<file path="src/rtl/bcd_countdown_timer_if.sv">
// Control and status bundle between the keypad/controller FSM and the BCD
// countdown timer. The controller side is the master and the timer is the slave.
interface bcd_countdown_timer_if #(
    parameter int MIN_DIGITS = 2
);
    localparam int W = 4 * (MIN_DIGITS + 2);

    logic         loadn;      // synchronous active-low parallel load
    logic [W-1:0] data;       // parallel load value, digit0 = seconds-ones
    logic         shift_en;   // keypad digit entry strobe
    logic [3:0]   key_digit;  // keypad digit value
    logic         en;         // count enable (magnetron on)
    logic [W-1:0] count;      // current BCD value
    logic         zero;       // count == 0
    logic         tc;         // terminal count = en & zero
    logic         done;       // one-cycle completion pulse

    modport master (
        output loadn, data, shift_en, key_digit, en,
        input  count, zero, tc, done
    );

    modport slave (
        input  loadn, data, shift_en, key_digit, en,
        output count, zero, tc, done
    );
endinterface

</file>
<file path="src/rtl/bcd_countdown_timer.sv">
// Multi-digit BCD countdown timer (MM:SS style) for the microwave controller.
// Digit order from the LSB: seconds-ones, seconds-tens, then MIN_DIGITS
// minute digits. Supports parallel load with clamping, keypad digit-shift
// entry, prescaled countdown with phase-preserving pause, and a registered
// completion pulse.
module bcd_countdown_timer #(
    parameter int MIN_DIGITS   = 2,
    parameter int SEC_TENS_MOD = 6,
    parameter int PRESCALE     = 1
) (
    input logic                clock,
    input logic                clear,
    bcd_countdown_timer_if.slave bus
);
    localparam int NUM_DIGITS = MIN_DIGITS + 2;
    localparam int W          = 4 * NUM_DIGITS;
    localparam int PS_W       = (PRESCALE > 1) ? $clog2(PRESCALE) : 1;

    localparam logic [PS_W-1:0] PS_LAST   = PS_W'(PRESCALE - 1);
    localparam logic [3:0]      TENS_WRAP = 4'(SEC_TENS_MOD - 1);

    logic [W-1:0]    count_q, count_d;
    logic [PS_W-1:0] ps_q, ps_d;
    logic            done_q, done_d;
    logic            zero;
    logic [W-1:0]    count_dec;

    // Force every digit above 9 down to 9; valid digits pass through.
    function automatic logic [W-1:0] clamp_digits(input logic [W-1:0] value);
        logic [W-1:0] result;
        result = value;
        for (int i = 0; i < NUM_DIGITS; i++) begin
            if (value[i*4 +: 4] > 4'd9)
                result[i*4 +: 4] = 4'd9;
        end
        return result;
    endfunction

    // One BCD decrement with a borrow chain starting at seconds-ones.
    // Seconds-tens wraps to SEC_TENS_MOD-1, every other digit wraps to 9.
    // A non-canonical seconds-tens (>= SEC_TENS_MOD) just decrements.
    function automatic logic [W-1:0] bcd_decrement(input logic [W-1:0] value);
        logic [W-1:0] result;
        logic         borrow;
        result = value;
        borrow = 1'b1;
        for (int i = 0; i < NUM_DIGITS; i++) begin
            if (borrow) begin
                if (value[i*4 +: 4] != 4'd0) begin
                    result[i*4 +: 4] = value[i*4 +: 4] - 4'd1;
                    borrow           = 1'b0;
                end else begin
                    result[i*4 +: 4] = (i == 1) ? TENS_WRAP : 4'd9;
                end
            end
        end
        return result;
    endfunction

    assign zero      = (count_q == '0);
    assign count_dec = bcd_decrement(count_q);

    // Next-state selection: load beats shift, shift beats countdown.
    always_comb begin
        // NOTE: every variable gets a default before any branch so the
        // combinational block never holds a value, which would infer a latch.
        count_d = count_q;
        ps_d    = ps_q;
        done_d  = 1'b0;
        if (!bus.loadn) begin
            count_d = clamp_digits(bus.data);
            ps_d    = '0;
        end else if (bus.shift_en && !bus.en && (bus.key_digit <= 4'd9)) begin
            count_d = {count_q[W-5:0], bus.key_digit};
            ps_d    = '0;
        end else if (bus.en && !zero) begin
            if (ps_q == PS_LAST) begin
                count_d = count_dec;
                ps_d    = '0;
                done_d  = (count_dec == '0);
            end else begin
                ps_d = ps_q + PS_W'(1);
            end
        end
    end

    // State registers with asynchronous clear; all digits update together.
    always_ff @(posedge clock or posedge clear) begin
        // NOTE: sequential state uses non-blocking assignments so every
        // register samples the pre-edge values and updates on the same edge.
        if (clear) begin
            count_q <= '0;
            ps_q    <= '0;
            done_q  <= 1'b0;
        end else begin
            count_q <= count_d;
            ps_q    <= ps_d;
            done_q  <= done_d;
        end
    end

    assign bus.count = count_q;
    assign bus.zero  = zero;
    assign bus.tc    = bus.en & zero;
    assign bus.done  = done_q;
endmodule
</file>
<file path="src/flat_wrapper.sv">
// flat-port wrapper written by rule: the top's interface ports become plain ports
module bcd_countdown_timer_flat 
#(
    parameter int MIN_DIGITS   = 2,
    parameter int SEC_TENS_MOD = 6,
    parameter int PRESCALE     = 1
)
  (clock, clear, bus_loadn, bus_data, bus_shift_en, bus_key_digit, bus_en, bus_count, bus_zero, bus_tc, bus_done);
  bcd_countdown_timer_if #(.MIN_DIGITS(MIN_DIGITS)) bus_i ();
  input logic clock;
  input logic clear;
  input wire logic [$bits(bus_i.loadn)-1:0] bus_loadn;
  input wire logic [$bits(bus_i.data)-1:0] bus_data;
  input wire logic [$bits(bus_i.shift_en)-1:0] bus_shift_en;
  input wire logic [$bits(bus_i.key_digit)-1:0] bus_key_digit;
  input wire logic [$bits(bus_i.en)-1:0] bus_en;
  output wire logic [$bits(bus_i.count)-1:0] bus_count;
  output wire logic [$bits(bus_i.zero)-1:0] bus_zero;
  output wire logic [$bits(bus_i.tc)-1:0] bus_tc;
  output wire logic [$bits(bus_i.done)-1:0] bus_done;
  assign bus_i.loadn = bus_loadn;
  assign bus_i.data = bus_data;
  assign bus_i.shift_en = bus_shift_en;
  assign bus_i.key_digit = bus_key_digit;
  assign bus_i.en = bus_en;
  assign bus_count = bus_i.count;
  assign bus_zero = bus_i.zero;
  assign bus_tc = bus_i.tc;
  assign bus_done = bus_i.done;
  bcd_countdown_timer #(.MIN_DIGITS(MIN_DIGITS), .SEC_TENS_MOD(SEC_TENS_MOD), .PRESCALE(PRESCALE)) u_core (.clock(clock), .clear(clear), .bus(bus_i));
endmodule
</file>
<file path="config.mk">
export PLATFORM = ihp-sg13g2
export DESIGN_NAME = bcd_countdown_timer_flat
export DESIGN_NICKNAME = d
export VERILOG_FILES = /design/src/rtl/bcd_countdown_timer_if.sv /design/src/rtl/bcd_countdown_timer.sv /design/src/flat_wrapper.sv
export SDC_FILE = /design/constraint.sdc
export NUM_CORES = 1
export LEC_CHECK = 0
export BUFFER_PORTS_ARGS = -buffer_cell sg13g2_buf_2
export CORE_UTILIZATION = 50
export CTS_CLUSTER_SIZE = 8
export DETAILED_ROUTE_END_ITERATION = 6
export PLACE_DENSITY = 0.81
export SLEW_MARGIN = 15
export SYNTH_ARGS = -nofsm -noshare
export SYNTH_HDL_FRONTEND = slang
export SYNTH_SLANG_ARGS = --single-unit
</file>
<file path="constraint.sdc">
create_clock -name clock -period 1.7 [get_ports clock]
set_input_delay 0.17 -clock clock [delete_from_list [all_inputs] [get_ports clock]]
set_output_delay 0.17 -clock clock [all_outputs]
set_load 0.005 [all_outputs]
</file>
==> results of run 1 <==
registers in the layout (all words and copies together), names as in the netlist:
register          count
u_core.bus.count     16
u_core.bus.done       1
cells by family after synthesis:
family                 after synthesis  share of synthesized area [%]
AND/OR/NAND/NOR                     71                           26.7
buffers and inverters               24                           8.94
multiplexers                         3                           2.14
AO/OA/AOI/OAI                       70                           28.3
XOR/XNOR                             2                           1.14
flip-flops                          17                           32.8
metal layers:
layer | GRT usage (%) | vias to the layer above
Metal5 | 0 | -
Metal4 | 0 | 0
Metal3 | 11.6 | 35
Metal2 | 21.1 | 696
Metal1 | - | 818
power groups by stage:
stage | Clock, W | Sequential [W] | Combinational [W]
after floorplan | 0 | 0.000638 | 0.000175
after global placement | 0 | 0.000645 | 0.000266
after detailed placement | 0 | 0.000647 | 0.000269
after CTS | 0.000216 | 0.000642 | 0.000270
after global routing | 0.000232 | 0.000650 | 0.000303
final | 0.000208 | 0.000643 | 0.000270
worst register-to-register path: cells and delay by family, from the launching register on:
family	cells	stage delay [ns]
compound gates	3	0.39
simple gates	2	0.49
flops	1	0.25
buf+inv	1	0.15
metrics by stage:
| stage | hold WS, ns | setup WS (ns) |
|---|---|---|
| after floorplan | 0.269 | 0.402 |
| after global placement | 0.330 | 0.371 |
| after detailed placement | 0.338 | 0.318 |
| after CTS | 0.169 | 0.318 |
| after global routing | 0.173 | 0.198 |
| final | 0.178 | 0.310 |
cell usage after synthesis, types with 5 or more instances:
master,instances,area share (%)
a21o_1,6,3.0
a221oi_1,8,4.6
a22oi_1,7,3.0
and2_1,6,2.1
a21oi_1,21,7.5
nor2_1,17,4.9
nand2_1,13,3.7
inv_1,13,2.8
nand3_1,5,1.8
nor3_1,5,1.8
o21ai_1,27,9.7
dfrbpq_1,17,33
buf_4,6,3.4
area by class of cell:
class	count	area [um^2]	share of cell area [%]
clock inverter	3	16.3	0.542
clock buffer	5	72.6	2.41
timing repair buffer	64	543	18.0
multi-input combinational	146	1480	49.1
inverter	13	70.8	2.35
sequential	17	833	27.6
final timing paths:
check / from / end / slack, ns / depth (start not counted)
max in group asynchronous: clear / u_core.bus.count[0]$_DFFE_PP0P_ / 1.12 / 3
worst min-delay path: bus_data[15] / u_core.bus.count[15]$_DFFE_PP0P_ / 0.18 / 3
worst max register to register: u_core.bus.count[10]$_DFFE_PP0P_ / u_core.bus.count[12]$_DFFE_PP0P_ / 0.32 / 6
worst min register to register: u_core.bus.count[15]$_DFFE_PP0P_ / u_core.bus.done$_DFF_PP0_ / 0.35 / 1
min in group asynchronous: clear / u_core.bus.count[8]$_DFFE_PP0P_ / 0.27 / 2
worst max-delay path: u_core.bus.count[10]$_DFFE_PP0P_ / bus_tc / 0.31 / 5
==> summary.txt, run 1 <==
Fillers: 303
TritonCTS Buffers: 5
Seq pwr share: 57.3%
Slowest cell on crit path: nor4_2
minimum clock period after layout: 1.39 ns
ANT nets after route: 0
mean area per synthesized cell: 13.6 um^2
CP top delay family: simple AND/OR/NAND/NOR gates
largest net degree at the start of global routing: 9
initial antenna violation count: 0
Pwr Density: 372 mW/mm^2
net switching fraction of the power: 25.9%
CTS resizes: 0
first-pass GRT wire length: 9.78 mm
final WL: 5.92 mm
clk buf depth: 2
setup TNS: 0 ns
fin crit share: 81.7%
Synthesized Nets: 212
#FFs+latches synth: 17
gr usage total: 7.87%
placed cell area: 0.00292 mm^2
dpl hpwl: 4.84 mm
Metal4 Wirelength: 262 um
grt total ovfl: 0
RSZ-0062 raised after global routing: no
worst skew pair latency: 0.18 ns
Highest Signal Layer: Metal4
number of global-route vias before repair: 1582
Tot Pwr: 0.00112 W
Max Slew Vio Count: 0
status: finished, final reports clean
Wirelength per Cell: 23.9 um
Antenna Cells: 0
Max stage delay on crit path: 0.28 ns
CTS tree: built
Worst Skew: 0.00499 ns
Die ar.: 0.0113 mm^2
Max Freq: 0.720 GHz
Clock H-tree levels: 2
CP max FO: 7
CP Class: flip-flop to output port
fin cells: 248
placed insts: 240
post-layout util: 62.8%
Internal: 0.000831 W
commonest non-fill, non-tap cell in the layout: buf_2
Clock power frac: 18.6%
Seq/Total Area, Yosys: 32.8%
DRC Markers: 0
Pleak: 117 nW
vias post-DR: 1549
# Taps: 0
NetSw: 0.000290 W
YS warnings: 1
Top FF cell, synth: dfrbpq_1
synth unique cells: 28
startpoint type of the worst setup path: flip-flop
class of the worst hold path: input pin to flip-flop
Crit path required time: 1.53 ns
IO Port Bufs: 43
GP Congestion: 0.476
worst slew pin tran: 0.337 ns
cell area after layout: 0.00301 mm^2
Post-CTS Hold Fix Bufs: 0
hold violation total from the final report: 0
CTS Root Cell: buf_4
initial drt markers: 195
clk slew on worst S/H paths: 0.04 ns
FP Rows: 18
boundary pin count: 44
Max-slew headroom: 86.6%
Metal3 wire length: 2.51 mm
Syn Std Cell Area: 0.00254 mm^2
Comb power frac: 24.1%
share of layout cells above drive strength 1: 21.4%
Worst VDD drop: 6.59 mV
number of max-cap violations: 0
setup bufs post-CTS: 0
most frequent cells in the layout: 43 x buf_2, 27 x o21ai_1, 21 x a21oi_1, 21 x buf_1
Worst setup EP type: output port
final setup violation count: 0
WP buf/inv: 2
Chip Height: 106 um
max-fanout violation count: 0
Pre-antenna DRT Iters: 4
Layout area overhead: 18.7%
Final nets: 272
vias per inst: 6.25
Post-Syn Instances: 187
Initial Util: 52.9%
WP data arrival: 1.22 ns
core box area: 0.00480 mm^2
clk sink count: 17
worst-path cell chain: nor4_2 > nand4_1 > buf_1 > nor2_1 > buf_2
DRT Metal2 WL: 3.15 mm
die width: 106 um
(Power assumes the default switching activity.)
==> run 2, diff against run 1 <==
Clock period 1.7 ns to 1.3 ns, I/O delays scaled along.
==> summary.txt, run 2 (synthesis gave the netlist of run 1 again) <==
largest net degree at the start of global routing: 9 (unchanged)
Final WS setup: -0.00761 ns (-0.318 ns)
clk sink count: 17 (unchanged)
Pwr Density: 480 mW/mm^2 (+29%)
number of global-route vias before repair: 1704 (+7.7%)
worst-path cell chain: nor4_1 > nand4_1 > buf_2 > a21oi_2 > buf_1 > a221oi_1 > a21o_1
share of layout cells above drive strength 1: 21.8% (+0.38 points)
clk buf depth: 2 (unchanged)
Max Freq: 0.765 GHz
CP top delay family: simple AND/OR/NAND/NOR gates
Die ar.: 0.0113 mm^2 (unchanged)
clk slew on worst S/H paths: 0.04 ns (about the same)
first-pass GRT wire length: 10.4 mm (+6.0%)
Wirelength per Cell: 24.6 um (+3.2%)
Layout area overhead: 23.4%
Clock power frac: 19.2% (+0.6 points)
max-fanout violation count: 0 (unchanged)
Pleak: 114 nW (-3.1%)
WP data arrival: 1.38 ns (+0.16 ns)
failing checks: negative setup slack
Seq pwr share: 54.5% (-2.8 points)
commonest non-fill, non-tap cell in the layout: buf_2
Pre-antenna DRT Iters: 4 (unchanged)
IO Port Bufs: 43 (unchanged)
max reg flops: 16 (unchanged)
core box area: 0.00480 mm^2 (unchanged)
Slowest cell on crit path: dfrbpq_1
vias post-DR: 1684 (+8.7%)
Crit path required time: 1.38 ns (-0.15 ns)
ANT nets after route: 0 (unchanged)
dpl hpwl: 5.01 mm (+3.7%)
Worst VDD drop: 3.78 mV (-43%)
CTS Root Cell: buf_4
Worst Skew: 0.00398 ns (-0.00101 ns)
Initial Util: 52.9% (unchanged)
setup TNS: -0.00761 ns (-0.00761 ns)
Antenna Cells: 0 (unchanged)
grt total ovfl: 0 (unchanged)
CTS tree: built
most frequent cells in the layout: 46 x buf_2, 32 x buf_1, 27 x o21ai_1
TritonCTS Buffers: 5 (unchanged)
vias per inst: 6.43 (+2.9%)
boundary pin count: 44 (unchanged)
Chip Height: 106 um (unchanged)
DRC Markers: 0 (unchanged)
Final nets: 286 (+5.1%)
gr usage total: 8.30% (+0.43 points)
final WL: 6.45 mm (+9.0%)
GP Congestion: 0.526 (+10%)
Max-slew headroom: 88.1% (+1.5 points)
WP buf/inv: 2 (unchanged)
number of max-cap violations: 0 (unchanged)
minimum clock period after layout: 1.31 ns
Worst setup EP type: flip-flop
# Taps: 0 (unchanged)
NetSw: 0.000406 W (+40%)
class of the worst hold path: input pin to flip-flop
status: complete, but fails checks
net switching fraction of the power: 27.0% (+1.1 points)
Clock H-tree levels: 2 (unchanged)
worst hold margin: 0.141 ns (-0.0368 ns)
FP Rows: 18 (unchanged)
Internal: 0.00110 W (+32%)
initial drt markers: 156 (-20%)
die width: 106 um (unchanged)
CP max FO: 7 (unchanged)
final setup violation count: 1 (+1)
initial antenna violation count: 0 (unchanged)
worst slew pin tran: 0.298 ns (-0.0386 ns)
Max stage delay on crit path: 0.21 ns (-0.07 ns)
Comb power frac: 26.3% (+2.2 points)
hold violation total from the final report: 0 (unchanged)
CP Class: flip-flop to flip-flop
fin crit share: 101%
Max Slew Vio Count: 0 (unchanged)
startpoint type of the worst setup path: flip-flop
worst skew pair latency: 0.19 ns (about the same)
==> run 2: cell types whose count changed in the layout (fill, tap and decap cells not counted), sizes merged <==
cell / delta
buf: +14
==> run 2: power by group through the flow <==
stage / clock network (W) / logic [W] / registers [W]
after floorplan: 0 / 0.000229 / 0.000834
after global placement: 0 / 0.000383 / 0.000824
after CTS: 0.000295 / 0.000389 / 0.000819
final: 0.000288 / 0.000396 / 0.000820
after detailed placement: 0 / 0.000386 / 0.000826
after global routing: 0.000325 / 0.000442 / 0.000826
==> run 2: worst paths after layout <==
| path | start | end | slack [ns] | depth (start not counted) |
|---|---|---|---|---|
| worst max-delay path | u_core.bus.count[0]$_DFFE_PP0P_ | u_core.bus.count[12]$_DFFE_PP0P_ | -0.008 | 7 |
| worst min-delay path | bus_data[3] | u_core.bus.count[0]$_DFFE_PP0P_ | 0.14 | 3 |
| worst max register to register | u_core.bus.count[0]$_DFFE_PP0P_ | u_core.bus.count[12]$_DFFE_PP0P_ | -0.008 | 7 |
| worst min register to register | u_core.bus.count[0]$_DFFE_PP0P_ | u_core.bus.done$_DFF_PP0_ | 0.34 | 2 |
| max in group asynchronous | clear | u_core.bus.count[15]$_DFFE_PP0P_ | 0.71 | 3 |
| min in group asynchronous | clear | u_core.bus.count[7]$_DFFE_PP0P_ | 0.28 | 2 |
==> run 2: repair_timing <==
item,in CTS,in global routing
hold buffers,0,0
resized for setup,0,2
setup endpoints to repair,0,13
setup buffers,0,4
==> run 2: per-layer routing <==
layer	GRT usage [%]	wire, um	up-vias
Metal4	0.392	480	2
Metal2	21.2	3200	740
Metal5	0	12	-
Metal3	12.7	2760	92
Metal1	-	-	850
==> run 2: layout make-up <==
type	instances	area, um^2
repair buffers	78	650
multi-input cells	146	1490
flip-flops and latches	17	833
clock buffers	5	72.6
inverters	13	70.8
clock inverters	3	16.3
fillers	287	1670
==> run 2: worst reg2reg max path, stage delays in order, from the launching register on <==
cell and delay (ns):
dfrbpq_1 0.21, nor4_1 0.19, nand4_1 0.21, buf_2 0.14, a21oi_2 0.08, buf_1 0.17
a221oi_1 0.07, a21o_1 0.12
==> run 2: metrics by stage <==
| stage | total power, W | area (um^2) | worst slack, ns | utilization (%) | instances |
|---|---|---|---|---|---|
| finish | 0.00150 | 3130 | -0.00761 | 65.2 | 262 |
| global placement | 0.00121 | 3000 | 0.0110 | 62.4 | 250 |
| detailed placement | 0.00121 | 3000 | 0.0181 | 62.4 | 250 |
| CTS | 0.00150 | 3090 | 0.0258 | 64.3 | 258 |
| floorplan | 0.00106 | 2540 | 0.00224 | - | 187 |
| global route | 0.00159 | 3130 | -0.0538 | 65.2 | 262 |
==> run 3, diff against run 2 <==
Settings changed: ABC_AREA from default to 1, PLACE_DENSITY 0.81 to 0.82.
==> summary.txt, run 3 <==
# Taps: 0 (unchanged)
Pre-antenna DRT Iters: 4 (unchanged)
Final WS setup: -0.297 ns (-0.290 ns)
Initial Util: 51.7% (-1.2 points)
max-fanout violation count: 0 (unchanged)
commonest non-fill, non-tap cell in the layout: buf_2
Synthesized Nets: 236 (+11%)
RSZ-0062 raised after global routing: yes
Max Freq: 0.626 GHz (-18%)
worst slew pin tran: 0.248 ns (-0.0504 ns)
CTS tree: built
Final nets: 332 (+16%)
startpoint type of the worst setup path: flip-flop
Worst Skew: 0.00850 ns (+0.00452 ns)
placed cell area: 0.00303 mm^2 (+1.2%)
Seq pwr share: 55.3% (+0.8 points)
initial drt markers: 168 (+7.7%)
CP top delay family: simple AND/OR/NAND/NOR gates
synth unique cells: 20 (-29%)
Max-slew headroom: 90.1% (+2.0 points)
number of global-route vias before repair: 1719 (+0.88%)
Top FF cell, synth: dfrbpq_1
post-synth top area share: 34.3% (+1.4 points)
WP depth: 12 (+5)
Synth area leader: dfrbpq_1
Max stage delay on crit path: 0.20 ns (about the same)
worst hold margin: 0.166 ns (+0.0244 ns)
hold path depth: 4 (+1)
Seq/Total Area, Yosys: 34.3% (+1.4 points)
largest net degree at the start of global routing: 9 (unchanged)
reg2reg path depth: 12 (+5)
YS warnings: 1 (unchanged)
minimum clock period after layout: 1.60 ns (+0.290 ns)
Die ar.: 0.0110 mm^2 (-2.8%)
core box area: 0.00470 mm^2 (-2.0%)
Comb power frac: 31.0% (+4.7 points)
first-pass GRT wire length: 10.4 mm (about the same)
WP data arrival: 1.68 ns (+0.30 ns)
Worst VDD drop: 6.84 mV (+81%)
gr usage total: 8.56% (+0.26 points)
Slowest cell on crit path: dfrbpq_2
die width: 105 um (-1.4%)
placed insts: 284 (+14%)
top-count cell post-synth: nand2_1
fin crit share: 123% (+22 points)
GP Congestion: 0.500 (-5.0%)
DRC Markers: 0 (unchanged)
ranking of synthesized cells by area: dfrbpq_1 34%, nand2_1 13%, o21ai_1 12%
grt total ovfl: 0 (unchanged)
vias per inst: 5.63 (-12%)
hold violation total from the final report: 0 (unchanged)
Wirelength per Cell: 20.4 um (-17%)
CP max FO: 7 (unchanged)
boundary pin count: 44 (unchanged)
vias post-DR: 1735 (+3.0%)
Max Slew Vio Count: 0 (unchanged)
final setup violation count: 19 (+18)
WP buf/inv: 2 (unchanged)
fin cells: 308 (+18%)
Internal: 0.00108 W (-2.0%)
max reg flops: 16 (unchanged)
mean area per synthesized cell: 11.5 um^2 (-15%)
Pwr Density: 461 mW/mm^2 (-4.1%)
setup TNS: -4.63 ns (-4.62 ns)
FP Rows: 18 (unchanged)
dpl hpwl: 4.99 mm (-0.42%)
IO Port Bufs: 43 (unchanged)
CTS Root Cell: buf_2
Post-Syn Instances: 211 (+13%)
most frequent cells in the layout: 53 x buf_2, 45 x buf_1, 43 x nand2_1
Clock power frac: 13.7% (-5.5 points)
Syn Std Cell Area: 0.00243 mm^2 (-4.2%)
net switching fraction of the power: 28.5% (+1.5 points)
Chip Height: 105 um (-1.4%)
Layout area overhead: 34.4%
clk buf depth: 2 (unchanged)
Crit path required time: 1.38 ns (about the same)
#FFs+latches synth: 17 (unchanged)
ANT nets after route: 0 (unchanged)
Clock H-tree levels: 2 (unchanged)
Post-CTS Hold Fix Bufs: 0 (unchanged)
failing checks: negative setup slack
TritonCTS Buffers: 5 (unchanged)
clk sink count: 17 (unchanged)
Antenna Cells: 0 (unchanged)
Worst setup EP type: flip-flop
initial antenna violation count: 0 (unchanged)
worst skew pair latency: 0.19 ns (about the same)
post-layout util: 69.5% (+4.3 points)
status: complete, but fails checks
worst-path cell chain: nor2_2 > nand3_1 > nor3_2 > nand4_1 > nor3_2 > nand4_1 > buf_1 > nand2_2 > nand2_2 > buf_1 > nor2_1 > a21oi_1
class of the worst hold path: input pin to flip-flop
top cells by count, synth: 44 x nand2_1, 34 x inv_1, 31 x o21ai_1
number of max-cap violations: 0 (unchanged)
NetSw: 0.000429 W (+5.8%)
clk slew on worst S/H paths: 0.06 ns (+0.02 ns)
Pleak: 103 nW (-9.3%)
cell area after layout: 0.00327 mm^2 (+4.3%)
final WL: 6.29 mm (-2.6%)
share of layout cells above drive strength 1: 23.4% (+1.6 points)
CP Class: flip-flop to flip-flop
[run 3: logic make-up after synthesis]
group	Yosys count	synth area share, %
xor gates and xnor gates	4	2.39
AOI/OAI and AO/OA	61	23.3
DFF	17	34.3
and+or+nand+nor	88	29.5
buffers and inverters	41	10.6
[run 3: area by class of cell]
class	instances	area (um^2)
Fill cell	268	1440
Multi-Input combinational cell	153	1380
Sequential cell	17	836
Timing Repair Buffer	96	806
Inverter	34	187
Clock buffer	5	45.4
Clock inverter	3	16.3
[run 3: per-layer routing]
metal   vias to the layer above  wire, um  track usage, %
Metal2                      758      3290            23.2
Metal4                        2       400           0.271
Metal1                      898         -               -
Metal3                       77      2570            12.3
Metal5                        -        24               0
[run 3: what timing repair did]
| action | CTS | global route |
|---|---|---|
| resized for setup | 8 | 7 |
| setup buffers | 19 | 9 |
| pin swaps | 7 | 10 |
| setup endpoints to repair | 19 | 19 |
[run 3: final timing paths]
kind / start / end / slack, ns
setup reg to reg: u_core.bus.count[0]$_DFFE_PP0P_ / u_core.bus.count[13]$_DFFE_PP0P_ / -0.30
hold reg to reg: u_core.bus.count[9]$_DFFE_PP0P_ / u_core.bus.count[9]$_DFFE_PP0P_ / 0.32
min in group asynchronous: clear / u_core.bus.count[6]$_DFFE_PP0P_ / 0.22
hold / removal: bus_data[15] / u_core.bus.count[13]$_DFFE_PP0P_ / 0.17
setup / recovery: u_core.bus.count[0]$_DFFE_PP0P_ / u_core.bus.count[13]$_DFFE_PP0P_ / -0.30
max in group asynchronous: clear / u_core.bus.done$_DFF_PP0_ / 0.78
[run 3: tightest hold or removal path, delay by kind of cell]
| kind | cells | cell delay (ns) |
|---|---|---|
| AND/OR/NAND/NOR | 1 | 0.04 |
| AO/OA/AOI/OAI | 2 | 0.09 |
| buffers and inverters | 1 | 0.07 |
[run 3: power by group through the flow]
stage               Clock (W)  Combinational [W]  Sequential, W
global route         0.000238           0.000529       0.000839
global placement            0           0.000426       0.000840
CTS                  0.000211           0.000454       0.000832
finish               0.000207           0.000467       0.000833
floorplan                   0           0.000227       0.000850
detailed placement          0           0.000435       0.000842
[run 3: metrics by stage]
stage	total power [W]	setup slack [ns]
after global routing	0.00161	-0.446
after CTS	0.00150	-0.158
after floorplan	0.00108	-0.351
after detailed placement	0.00128	-0.114
final	0.00151	-0.297
after global placement	0.00127	-0.0572
